### src/rtl/uart_rx_capture_pkg.sv
// uart_rx_capture_pkg: receive FSM state type and default BAUD_DIV / END_CHAR constants
package uart_rx_capture_pkg;
    localparam int         DEF_BAUD_DIV = 16;
    localparam logic [7:0] DEF_END_CHAR = 8'h04;
    typedef enum logic [2:0] {
        IDLE,
        START,
        DATA,
`ifdef UART_RX_CAPTURE_PARITY_EN
        PARITY,
`endif
        STOP,
        WAIT_IDLE
    } rx_state_e;
endpackage

### src/rtl/uart_rx_fifo.sv
// uart_rx_fifo: byte FIFO with registered storage.
// Ports: clk_i/rst_i (sync, active-high), push_i/data_i/full_o write side,
// pop_i/data_o/empty_o read side, count_o occupancy. A push while full is
// accepted only when a pop happens in the same cycle. data_o reads 0 when empty.
module uart_rx_fifo #(
    parameter int DEPTH = 8
) (
    input  logic                     clk_i,
    input  logic                     rst_i,
    input  logic                     push_i,
    input  logic [7:0]               data_i,
    output logic                     full_o,
    input  logic                     pop_i,
    output logic [7:0]               data_o,
    output logic                     empty_o,
    output logic [$clog2(DEPTH):0]   count_o
);
    localparam int AW = $clog2(DEPTH);
    localparam int CW = AW + 1;
    logic [7:0]    mem_q [DEPTH];
    logic [AW-1:0] wr_q, rd_q;
    logic [AW:0]   cnt_q;
    logic          do_pop, do_push;
    assign empty_o = cnt_q == '0;
    assign full_o  = cnt_q == CW'(DEPTH);
    assign do_pop  = pop_i & ~empty_o;
    assign do_push = push_i & (~full_o | do_pop);
    assign data_o  = empty_o ? 8'h00 : mem_q[rd_q];
    assign count_o = cnt_q;
    always_ff @(posedge clk_i) begin
        if (do_push) mem_q[wr_q] <= data_i;
    end
    always_ff @(posedge clk_i) begin
        if (rst_i) begin
            wr_q  <= '0;
            rd_q  <= '0;
            cnt_q <= '0;
        end else begin
            if (do_push) wr_q <= wr_q + 1'b1;
            if (do_pop) rd_q <= rd_q + 1'b1;
            cnt_q <= cnt_q + {{AW{1'b0}}, do_push} - {{AW{1'b0}}, do_pop};
        end
    end
endmodule

### src/rtl/uart_rx_capture.sv
// uart_rx_capture: UART (8N1) receiver feeding a byte FIFO, with end-of-simulation detect.
// Ports: CLK, RESET (sync, active-high), RXD serial in; RX_DATA/RX_VALID/RX_READY
// FIFO read handshake, FIFO_COUNT occupancy; FRAME_ERR/OVERRUN one-cycle pulses;
// SIMULATIONEND sticky flag. Macro UART_RX_CAPTURE_PARITY_EN adds an even-parity
// bit after the data bits and a PARITY_ERR pulse output.
module uart_rx_capture
    import uart_rx_capture_pkg::*;
#(
    parameter int         BAUD_DIV   = DEF_BAUD_DIV,
    parameter int         FIFO_DEPTH = 8,
    parameter logic [7:0] END_CHAR   = DEF_END_CHAR
) (
    input  logic                          CLK,
    input  logic                          RESET,
    input  logic                          RXD,
    output logic [7:0]                    RX_DATA,
    output logic                          RX_VALID,
    input  logic                          RX_READY,
    output logic [$clog2(FIFO_DEPTH):0]   FIFO_COUNT,
    output logic                          FRAME_ERR,
    output logic                          OVERRUN,
`ifdef UART_RX_CAPTURE_PARITY_EN
    output logic                          PARITY_ERR,
`endif
    output logic                          SIMULATIONEND
);
    localparam int            DW        = $clog2(BAUD_DIV);
    localparam logic [DW-1:0] DIV_LAST  = DW'(BAUD_DIV - 1);
    localparam logic [DW-1:0] DIV_HALF  = DW'(BAUD_DIV / 2 - 1);
    rx_state_e     state_q, state_d;
    logic [DW-1:0] div_q, div_d;
    logic [2:0]    bit_q, bit_d;
    logic [7:0]    shift_q, shift_d;
    logic          rxd_m_q, rxd_s_q;
    logic          ferr_q, ferr_d;
    logic          ovr_q, end_q;
    logic          push_try, keep, full, empty, pop;
`ifdef UART_RX_CAPTURE_PARITY_EN
    logic          bad_q, bad_d, perr_q, perr_d;
    assign keep       = ~bad_q;
    assign PARITY_ERR = perr_q;
`else
    assign keep = 1'b1;
`endif
    assign pop           = RX_READY & ~empty;
    assign RX_VALID      = ~empty;
    assign FRAME_ERR     = ferr_q;
    assign OVERRUN       = ovr_q;
    assign SIMULATIONEND = end_q;
    always_comb begin
        state_d  = state_q;
        div_d    = div_q + 1'b1;
        bit_d    = bit_q;
        shift_d  = shift_q;
        push_try = 1'b0;
        ferr_d   = 1'b0;
`ifdef UART_RX_CAPTURE_PARITY_EN
        bad_d    = bad_q;
        perr_d   = 1'b0;
`endif
        case (state_q)
            IDLE: begin
                div_d = '0;
`ifdef UART_RX_CAPTURE_PARITY_EN
                bad_d = 1'b0;
`endif
                // IDLE is only entered with the line high, so low here is the start edge
                if (!rxd_s_q) state_d = START;
            end
            START: if (div_q == DIV_HALF) begin
                div_d   = '0;
                bit_d   = '0;
                state_d = rxd_s_q ? IDLE : DATA;
            end
            DATA: if (div_q == DIV_LAST) begin
                div_d   = '0;
                shift_d = {rxd_s_q, shift_q[7:1]};
                bit_d   = bit_q + 3'd1;
`ifdef UART_RX_CAPTURE_PARITY_EN
                if (bit_q == 3'd7) state_d = PARITY;
`else
                if (bit_q == 3'd7) state_d = STOP;
`endif
            end
`ifdef UART_RX_CAPTURE_PARITY_EN
            PARITY: if (div_q == DIV_LAST) begin
                div_d   = '0;
                perr_d  = rxd_s_q ^ (^shift_q);
                bad_d   = perr_d;
                state_d = STOP;
            end
`endif
            STOP: if (div_q == DIV_LAST) begin
                div_d    = '0;
                push_try = rxd_s_q & keep;
                ferr_d   = ~rxd_s_q;
                state_d  = rxd_s_q ? IDLE : WAIT_IDLE;
            end
            WAIT_IDLE: begin
                div_d = '0;
                if (rxd_s_q) state_d = IDLE;
            end
            default: state_d = IDLE;
        endcase
    end
    always_ff @(posedge CLK) begin
        if (RESET) begin
            rxd_m_q <= 1'b1;
            rxd_s_q <= 1'b1;
            state_q <= IDLE;
            div_q   <= '0;
            bit_q   <= '0;
            shift_q <= '0;
            ferr_q  <= 1'b0;
            ovr_q   <= 1'b0;
            end_q   <= 1'b0;
`ifdef UART_RX_CAPTURE_PARITY_EN
            bad_q   <= 1'b0;
            perr_q  <= 1'b0;
`endif
        end else begin
            rxd_m_q <= RXD;
            rxd_s_q <= rxd_m_q;
            state_q <= state_d;
            div_q   <= div_d;
            bit_q   <= bit_d;
            shift_q <= shift_d;
            ferr_q  <= ferr_d;
            ovr_q   <= push_try & full & ~pop;
            end_q   <= end_q | (push_try & (shift_q == END_CHAR));
`ifdef UART_RX_CAPTURE_PARITY_EN
            bad_q   <= bad_d;
            perr_q  <= perr_d;
`endif
        end
    end
    uart_rx_fifo #(
        .DEPTH(FIFO_DEPTH)
    ) u_fifo (
        .clk_i  (CLK),
        .rst_i  (RESET),
        .push_i (push_try),
        .data_i (shift_q),
        .full_o (full),
        .pop_i  (pop),
        .data_o (RX_DATA),
        .empty_o(empty),
        .count_o(FIFO_COUNT)
    );
endmodule

### config.mk
export PLATFORM = asap7
export DESIGN_NAME = uart_rx_capture
export DESIGN_NICKNAME = d
export VERILOG_FILES = /design/src/rtl/uart_rx_capture_pkg.sv /design/src/rtl/uart_rx_fifo.sv /design/src/rtl/uart_rx_capture.sv
export SDC_FILE = /design/constraint.sdc
export NUM_CORES = 1
export LEC_CHECK = 0
export BUFFER_PORTS_ARGS = -buffer_cell BUFx2_ASAP7_75t_R
export CAP_MARGIN = 5
export CORE_MARGIN = 1.5
export CORE_UTILIZATION = 30
export CORNER = WC
export DETAILED_ROUTE_END_ITERATION = 10
export HOLD_SLACK_MARGIN = 5.0
export PLACE_DENSITY = 0.57
export SYNTH_ARGS = -nofsm -noshare
export SYNTH_HDL_FRONTEND = slang
export SYNTH_SLANG_ARGS = --single-unit
### constraint.sdc
# times in ps, capacitances in fF
create_clock -name CLK -period 619 [get_ports CLK]
set_input_delay 30.95 -clock CLK [delete_from_list [all_inputs] [get_ports CLK]]
set_output_delay 30.95 -clock CLK [all_outputs]
set_load 5 [all_outputs]
==> impl_metrics.py, run 1 <==
metrics = {
    "synthesis": {
        "syn_inst": 563,
        "ys_ff_latch": 100,
        "ys_types": 32,
        "syn_area_per_cell_um2": 0.129,
        "syn_area_um2": 72.6,
        "synth_nets": 568,
        "yosys_warnings": 1,
        "ys_seq_area_frac": 0.402,
    },
    "finish": {
        "layout.nets": 564,
        "fillers": 1095,
        "num_antenna_cells": 0,
        "final_core_util": 0.315,
        "final_common_cell": "NAND2x1",
        "areaGrowthSynthToFinish_pct": 3.42,
        "layout_common_cells": "NAND2x1, DFFHQNx1, INVx1",
        "drive_above_1_share": 0.349,
    },
    "critical_path": {
        "crit_arrival_ps": 650,
        "required_ps": 693,
        "start_kind": "register",
        "crit_fanout": 15,
        "crit_type": "register to register",
        "endpoint_kind": "register",
    },
    "die": {
        "start_util": 0.304,
        "dieArea_um2": 344,
        "row_count": 57,
        "io_pins": 20,
        "die_width_um": 18.6,
        "coreArea_um2": 239,
        "dieHeight_um": 18.6,
    },
    "timing": {
        "final.setup.tns_ps": 0,
        "finalHoldViolCount": 0,
        "holdWs_ps": 9.71,
        "tightest_slew_ps": 204,
        "drv_slew": 0,
        "relSlewSlack": 0.363,
        "timing.final.ws_setup_ps": 43.1,
        "fin_crit_sh": 0.930,
        "finClkSkew_ps": 8.58,
        "post-route-min-period_ps": 576,
        "grt_setup_unrepaired": "false",
        "setup_viol": 0,
        "fmax_mhz": 1740,
    },
    "place": {
        "dp_slack_ps": 43.5,
        "gp_congestion": 0.548,
        "port_buffers": 19,
        "dp_hpwl_um": 869,
    },
    "global_route": {
        "grt_overflow": 0,
        "grt.total_usage": 0.0444,
        "grt_pass1_wl_um": 2020,
        "grt_pass1_vias": 4181,
        "grt_start_max_net_pins": 65,
    },
    "clock_tree": {
        "clock_latency_ps": 99,
        "clk_pin_slew_ps": 44,
        "htreeDepth": 3,
        "clk_path_buf_depth": 2,
        "clkSinkCount": 100,
        "root_buffer": "BUFx4",
        "post_cts_resized": 0,
        "postCtsSetupRepairBufs": 0,
        "tritoncts": "built",
        "cts_buffers": 9,
    },
    "drt": {
        "drc": 0,
        "viasPerCell": 6.60,
        "first_iter_violations": 44,
        "dr.pass1.iters": 3,
        "ant_nets": 0,
        "vias": 4475,
        "wl_per_cell_um": 1.81,
        "wirelength_um": 1230,
    },
    "worst_hold_path": {
        "hold_path.class": "input pin to register",
    },
    "power": {
        "ir_worst_vdd_uv": 1470,
        "leakage_nw": 1010,
        "p_per_area_nw_per_um2": 5360,
    },
    "outcome": {
        "status": "completed",
    },
    "run": {
        "max_cap_violations": 0,
    },
}
[path summary, 6_finish.rpt]
path                                     startpoint  cells past startpoint                      endpoint  slack (ps)
worst max-delay path            div_q[3]$_SDFF_PP0_                      5  u_fifo.mem_q[2][0]$_DFFE_PP_          43
worst min-delay path                       RX_READY                      4                      register          10
worst max register to register  div_q[3]$_SDFF_PP0_                      5  u_fifo.mem_q[2][0]$_DFFE_PP_          43
worst min register to register   rxd_m_q$_SDFF_PP1_                      1            rxd_s_q$_SDFF_PP1_          67
[timing repair]
action | in CTS | in global routing
setup endpoints to repair | 0 | 0
hold buffers | 5 | 0
hold endpoints to repair | 4 | 0
[metrics by stage]
step | cells | total power, mW | instance area, um^2
2_1_floorplan | 563 | 0.294 | 72.6
3_3_place_gp | 657 | 0.314 | 72.7
3_5_place_dp | 657 | 0.314 | 72.7
4_1_cts | 678 | 0.405 | 75.1
5_1_grt | 678 | 0.416 | 75.1
6_report | 678 | 0.402 | 75.1
[kinds of logic after synthesis]
kind of cell             after synthesis  share of synthesized area
AND/OR/NAND/NOR                      216                      0.272
AO/OA/AOI/OAI                        124                      0.190
buffers and inverters                113                      0.114
flip-flops                           100                      0.402
XOR/XNOR                               9                     0.0199
adder cells (fa/ha/maj)                1                    0.00281
[synthesized netlist by cell type]
master / count / area [um^2]
NAND3x1: 1 / 0.160
OR5x1: 1 / 0.117
OA21x2: 60 / 6.12
AND5x1: 2 / 0.233
OAI21x1: 4 / 0.467
AOI21x1: 10 / 1.17
AO221x1: 2 / 0.292
BUFx3: 5 / 0.437
OA31x2: 1 / 0.219
FAx1: 1 / 0.204
DFFHQNx1: 100 / 29.2
AND3x1: 22 / 1.92
BUFx6f: 11 / 1.60
OA211x2: 43 / 5.02
INVx1: 63 / 2.76
OR4x1: 8 / 0.816
BUFx12f: 5 / 1.31
OR3x1: 23 / 2.01
XNOR2x2: 6 / 0.962
OR4x2: 5 / 0.583
OR2x2: 4 / 0.350
NAND2x1: 106 / 9.27
AND4x1: 12 / 1.22
XOR2x2: 3 / 0.481
NOR3x1: 2 / 0.321
OR5x2: 2 / 0.262
BUFx4f: 1 / 0.117
BUFx2: 28 / 2.04
AO21x1: 3 / 0.262
AND2x2: 20 / 1.75
AO31x2: 1 / 0.233
NOR2x1: 8 / 0.700
[registers in the layout, summed over array words and instances, names as in the netlist, named ones only]
signal / cells
FRAME_ERR: 1
u_fifo.wr_q: 3
bit_q: 3
u_fifo.rd_q: 3
rxd_m_q: 1
rxd_s_q: 1
OVERRUN: 1
state_q: 3
u_fifo.mem_q: 64
SIMULATIONEND: 1
u_fifo.count_o: 4
div_q: 4
shift_q: 8
[worst max-delay path, cell delays in order, from the launching register on]
cell      delay (ps)
DFFHQNx1         105
OR4x2             88
OR5x1            130
OR4x1            141
AND2x2            65
AOI21x1           19
[report_power, final]
group          leakage [nW]  internal (mW)  switching (mW)
logic                   713         0.0636          0.0728
registers               262          0.162         0.00697
clock network          36.4         0.0463          0.0493
[routing by layer]
layer / GRT usage / part of all wire / up-vias / wire length, um
M7: 0 / 0 / - / 0
M6: 0 / 0 / 0 / 0
M5: 0.0134 / 0.022 / 0 / 27
M4: 0.0122 / 0.044 / 27 / 54
M3: 0.0856 / 0.48 / 136 / 593
M2: 0.106 / 0.45 / 2457 / 551
M1: - / - / 1855 / -
[layout make-up]
class / instances / area (um^2) / share of cell area
Clock buffer: 15 / 1.94 / 0.0258
Clock inverter: 1 / 0.102 / 0.00136
Inverter: 63 / 2.76 / 0.0367
Multi-Input combinational cell: 350 / 35.2 / 0.468
Sequential cell: 100 / 29.2 / 0.389
Tap cell: 114 / 3.32 / 0.0443
Timing Repair Buffer: 35 / 2.60 / 0.0346
Power figures use the tool's default switching activity.
==> run 2, diff against run 1 <==
--- a/config.mk
+++ b/config.mk
@@ -13,6 +13,7 @@
 export DETAILED_ROUTE_END_ITERATION = 10
 export HOLD_SLACK_MARGIN = 5.0
 export PLACE_DENSITY = 0.57
+export RECOVER_POWER = 100
 export SYNTH_ARGS = -nofsm -noshare
 export SYNTH_HDL_FRONTEND = slang
 export SYNTH_SLANG_ARGS = --single-unit
==> run 2 against run 1 <==
  * Clock power is essentially flat
  * Clock-buffer cell count unchanged
  * First-iteration DRC count is the same
  * Clock skew up 0.54 ps
  * Die area unchanged
  * Global-route usage unchanged
  * Via count barely moved
  * Critical path type unchanged
  * Critical endpoint is now u_fifo.mem_q[1][0]$_DFFE_PP_
  * Largest cell class unchanged
==> impl_metrics.py, run 2 (synthesis results as in run 1) <==
metrics = {
    "outcome": {
        "status": "completed",
    },
    "critical_path": {
        "cp_slowest_cell": "OR4x1",
        "endpoint_kind": "register",
        "crit_type": "register to register",
        "crit_chain": "OR4x2 -> OR5x1 -> OR4x1 -> AND2x2 -> AOI21x1",
        "crit_arrival_ps": 656,
        "timing.rr.start": "div_q[3]$_SDFF_PP0_",
        "crit_fanout": 15,
        "startpoint": "div_q[3]$_SDFF_PP0_",
        "start_kind": "register",
        "required_ps": 693,
        "max_stage_delay_ps": 145,
    },
    "timing": {
        "post-route-min-period_ps": 581,
        "tightest_slew_ps": 231,
        "relSlewSlack": 0.279,
        "fin_crit_sh": 0.939,
        "holdWs_ps": 9.70,
        "setup_viol": 0,
        "timing.final.ws_setup_ps": 37.6,
        "drv_slew": 0,
        "finClkSkew_ps": 9.12,
        "finalHoldViolCount": 0,
        "fmax_mhz": 1720,
        "final.setup.tns_ps": 0,
        "grt_setup_unrepaired": "false",
    },
    "drt": {
        "vias": 4473,
        "wirelength_um": 1230,
        "viasPerCell": 6.60,
        "ant_nets": 0,
        "drc": 0,
        "dr.pass1.iters": 3,
        "wl_per_cell_um": 1.81,
        "first_iter_violations": 44,
    },
    "die": {
        "coreArea_um2": 239,
        "dieArea_um2": 344,
        "io_pins": 20,
        "die_width_um": 18.6,
        "start_util": 0.304,
        "dieHeight_um": 18.6,
        "row_count": 57,
    },
    "clock_tree": {
        "clk_pin_slew_ps": 45,
        "clkSinkCount": 100,
        "cts_buffers": 9,
        "root_buffer": "BUFx4",
        "htreeDepth": 3,
        "postCtsSetupRepairBufs": 0,
        "clk_path_buf_depth": 2,
        "tritoncts": "built",
        "post_cts_resized": 0,
        "ctsHoldBuffers": 5,
        "clock_latency_ps": 99,
    },
    "power": {
        "ir_worst_vdd_uv": 1470,
        "p_per_area_nw_per_um2": 5360,
        "leakage_nw": 1010,
        "p_total_mw": 0.402,
    },
    "finish": {
        "top_register": "u_fifo.mem_q",
        "final_common_cell": "NAND2x1",
        "layout_common_cells": "NAND2x1, DFFHQNx1, INVx1",
        "finalNonFillerCells": 678,
        "layout.nets": 564,
        "final_core_util": 0.315,
        "areaGrowthSynthToFinish_pct": 3.36,
        "drive_above_1_share": 0.346,
        "fillers": 1095,
        "reg.largest.list": "u_fifo.mem_q (64), shift_q (8)",
        "num_antenna_cells": 0,
        "largest_register_ffs": 64,
        "final_area_um2": 75.0,
    },
    "place": {
        "dp_cells": 657,
        "place_area_um2": 72.7,
        "gp_congestion": 0.548,
        "dp_hpwl_um": 869,
        "dp_slack_ps": 43.5,
        "port_buffers": 19,
    },
    "global_route": {
        "grt_pass1_vias": 4181,
        "grt_start_max_net_pins": 65,
        "grt_pass1_wl_um": 2020,
        "grt_overflow": 0,
        "grt.total_usage": 0.0444,
    },
    "run": {
        "max_cap_violations": 0,
    },
    "worst_hold_path": {
        "hold_path.class": "input pin to register",
        "min_from": "RX_READY",
    },
}
run 2: changes by cell type in the layout (fill, tap and decap cells not counted):
cell,change
BUFx4,+1
BUFx5,-1
OR4x1,+2
OR4x2,-2
run 2: path summary, 6_finish.rpt:
path              slack (ps)                           end  depth (start not counted)
hold reg to reg           67            rxd_s_q$_SDFF_PP1_                          1
setup / recovery          38  u_fifo.mem_q[1][0]$_DFFE_PP_                          5
setup reg to reg          38  u_fifo.mem_q[1][0]$_DFFE_PP_                          5
hold / removal            10                      register                          4
run 2: final cells by class:
cell class,count,area (um^2),share of cell area
Clock buffer,15,1.94,0.0259
Clock inverter,1,0.102,0.00136
Inverter,63,2.76,0.0367
Multi-Input combinational cell,350,35.1,0.468
Sequential cell,100,29.2,0.389
Tap cell,114,3.32,0.0443
Timing Repair Buffer,35,2.58,0.0344
run 2: where the power goes:
group	switching, mW	total, mW	internal (mW)
Clock	0.0493	0.0957	0.0463
Sequential	0.00697	0.169	0.162
Combinational	0.0726	0.137	0.0640
Total	0.129	0.402	0.272
run 2: critical path: cells and delay by family (launching register included):
kind / cells / cell delay (ps)
AND/OR/NAND/NOR: 4 / 430
flip-flops: 1 / 105
AO/OA/AOI/OAI: 1 / 19
run 2: per-layer routing:
metal	wire, um	track usage	vias up
M5	27	0.0134	0
M6	0	0	0
M2	553	0.106	2463
M4	52	0.0122	27
M1	-	-	1855
M7	0	0	-
M3	592	0.0856	128
==> run 3, diff against run 2 <==
--- a/config.mk
+++ b/config.mk
@@ -5,14 +5,18 @@
 export SDC_FILE = /design/constraint.sdc
 export NUM_CORES = 1
 export LEC_CHECK = 0
+export ABC_CLOCK_PERIOD_IN_PS = 619
 export BUFFER_PORTS_ARGS = -buffer_cell BUFx2_ASAP7_75t_R
 export CAP_MARGIN = 5
+export CELL_PAD_IN_SITES_DETAIL_PLACEMENT = 1
+export CELL_PAD_IN_SITES_GLOBAL_PLACEMENT = 2
 export CORE_MARGIN = 1.5
 export CORE_UTILIZATION = 30
 export CORNER = WC
+export CTS_BUF_LIST = BUFx2_ASAP7_75t_R BUFx4_ASAP7_75t_R BUFx8_ASAP7_75t_R
 export DETAILED_ROUTE_END_ITERATION = 10
 export HOLD_SLACK_MARGIN = 5.0
-export PLACE_DENSITY = 0.57
+export PLACE_DENSITY = 0.73
 export RECOVER_POWER = 100
 export SYNTH_ARGS = -nofsm -noshare
 export SYNTH_HDL_FRONTEND = slang
==> run 3 against run 2 <==
  * Clock power down 16%
  * Via count grew 1.2%
  * First-iteration DRC count rose by 93%
  * Critical path depth stayed put
  * Die area is the same
  * Register-to-register slack lost 7 ps
  * Combinational power about the same
  * Final cell count increased by 0.29%
  * Setup slack got worse by 6.5 ps
  * Sequential share of layout area grew 0.053 points
  * Sequential power about the same
==> impl_metrics.py, run 3 (synthesis results as in run 1) <==
metrics = {
    "timing": {
        "finalHoldViolCount": 0,
        "fmax_mhz": 1700,
        "timing.final.ws_setup_ps": 31.1,
        "relSlewSlack": 0.340,
        "finClkSkew_ps": 8.14,
        "tightest_slew_ps": 211,
        "final.setup.tns_ps": 0,
        "grt_setup_unrepaired": "false",
        "fin_crit_sh": 0.950,
        "drv_slew": 0,
        "post-route-min-period_ps": 588,
        "setup_viol": 0,
        "holdWs_ps": 13.5,
    },
    "place": {
        "place_area_um2": 72.7,
        "dp_hpwl_um": 929,
        "dp_cells": 658,
        "dp_slack_ps": 37.6,
        "port_buffers": 19,
        "gp_congestion": 0.542,
    },
    "clock_tree": {
        "tritoncts": "built",
        "clk_pin_slew_ps": 46,
        "root_buffer": "BUFx4",
        "cts_buffers": 9,
        "clkSinkCount": 100,
        "clock_latency_ps": 98,
        "clk_path_buf_depth": 2,
        "htreeDepth": 3,
        "postCtsSetupRepairBufs": 0,
    },
    "finish": {
        "drive_above_1_share": 0.348,
        "reg.largest.list": "u_fifo.mem_q (64), shift_q (8)",
        "final_common_cell": "NAND2x1",
        "top_register": "u_fifo.mem_q",
        "layout_common_cells": "NAND2x1, DFFHQNx1, INVx1",
        "finalNonFillerCells": 680,
        "num_antenna_cells": 0,
        "areaGrowthSynthToFinish_pct": 3.21,
        "largest_register_ffs": 64,
        "final_area_um2": 74.9,
        "final_core_util": 0.314,
        "layout.nets": 566,
    },
    "drt": {
        "wl_per_cell_um": 1.91,
        "drc": 0,
        "viasPerCell": 6.66,
        "ant_nets": 0,
        "wirelength_um": 1300,
        "dr.pass1.iters": 2,
        "first_iter_violations": 85,
        "vias": 4526,
    },
    "run": {
        "max_cap_violations": 0,
    },
    "critical_path": {
        "startpoint": "div_q[3]$_SDFF_PP0_",
        "r2r_end": "u_fifo.mem_q[1][0]$_DFFE_PP_",
        "timing.rr.start": "div_q[3]$_SDFF_PP0_",
        "required_ps": 691,
        "crit_type": "register to register",
        "reg2reg_depth": 5,
        "crit_arrival_ps": 660,
        "r2r_setup_slack_ps": 31,
        "crit_fanout": 15,
        "endpoint_kind": "register",
        "start_kind": "register",
        "crit_end": "u_fifo.mem_q[1][0]$_DFFE_PP_",
    },
    "outcome": {
        "status": "completed",
    },
    "global_route": {
        "grt_pass1_vias": 4367,
        "grt.total_usage": 0.0469,
        "grt_pass1_wl_um": 2120,
        "grt_start_max_net_pins": 31,
        "grt_overflow": 0,
    },
    "die": {
        "row_count": 57,
        "start_util": 0.304,
        "io_pins": 20,
        "dieArea_um2": 344,
        "die_width_um": 18.6,
        "coreArea_um2": 239,
        "dieHeight_um": 18.6,
    },
    "power": {
        "leakage_nw": 1000,
        "ir_worst_vdd_uv": 1460,
        "p_per_area_nw_per_um2": 5150,
        "p_total_mw": 0.386,
    },
    "worst_hold_path": {
        "hold_path.class": "input pin to register",
        "whs_path_depth": 4,
    },
}
-- run 3: final cells by class --
class	count	area, um^2
timing repair buffer	37	2.73
clock buffer	11	1.17
tap	114	3.32
fill	1305	164
inverter	63	2.76
sequential	100	29.2
multi-input combinational	350	35.1
clock inverter	5	0.627
-- run 3: where the power goes --
| group | total (mW) | switching, mW | internal [mW] | leakage [nW] |
|---|---|---|---|---|
| sequential | 0.170 | 0.00815 | 0.162 | 262 |
| combinational | 0.135 | 0.0718 | 0.0627 | 715 |
| clock | 0.0803 | 0.0509 | 0.0293 | 25.6 |
-- run 3: critical path: stages, from the launching register on --
cell and delay [ps]:
DFFHQNx1 107, OR4x2 90, OR5x1 132, OR4x1 143
AND2x2 67, AOI21x1 19
-- run 3: repair_timing --
action,CTS,global route
gates resized for setup,0,0
hold buffers,6,0
endpoints found under the hold margin,6,0
-- run 3: worst min-delay path by stage --
stage / from / to
2_1_floorplan: RESET / FRAME_ERR$_SDFF_PP0_
5_1_grt: RESET / bit_q[2]$_SDFFE_PP0P_
6_report: RESET / bit_q[2]$_SDFFE_PP0P_
4_1_cts: RESET / bit_q[2]$_SDFFE_PP0P_
3_3_place_gp: rxd_m_q$_SDFF_PP1_ / rxd_s_q$_SDFF_PP1_
3_5_place_dp: rxd_m_q$_SDFF_PP1_ / rxd_s_q$_SDFF_PP1_
-- run 3: per-layer routing --
metal,vias to the layer above,global-route usage,wire length (um)
M1,1859,-,-
M3,95,0.0901,624
M2,2546,0.114,612
M5,0,0.0140,28
M4,26,0.0100,35
M7,-,0,0
M6,0,0,0
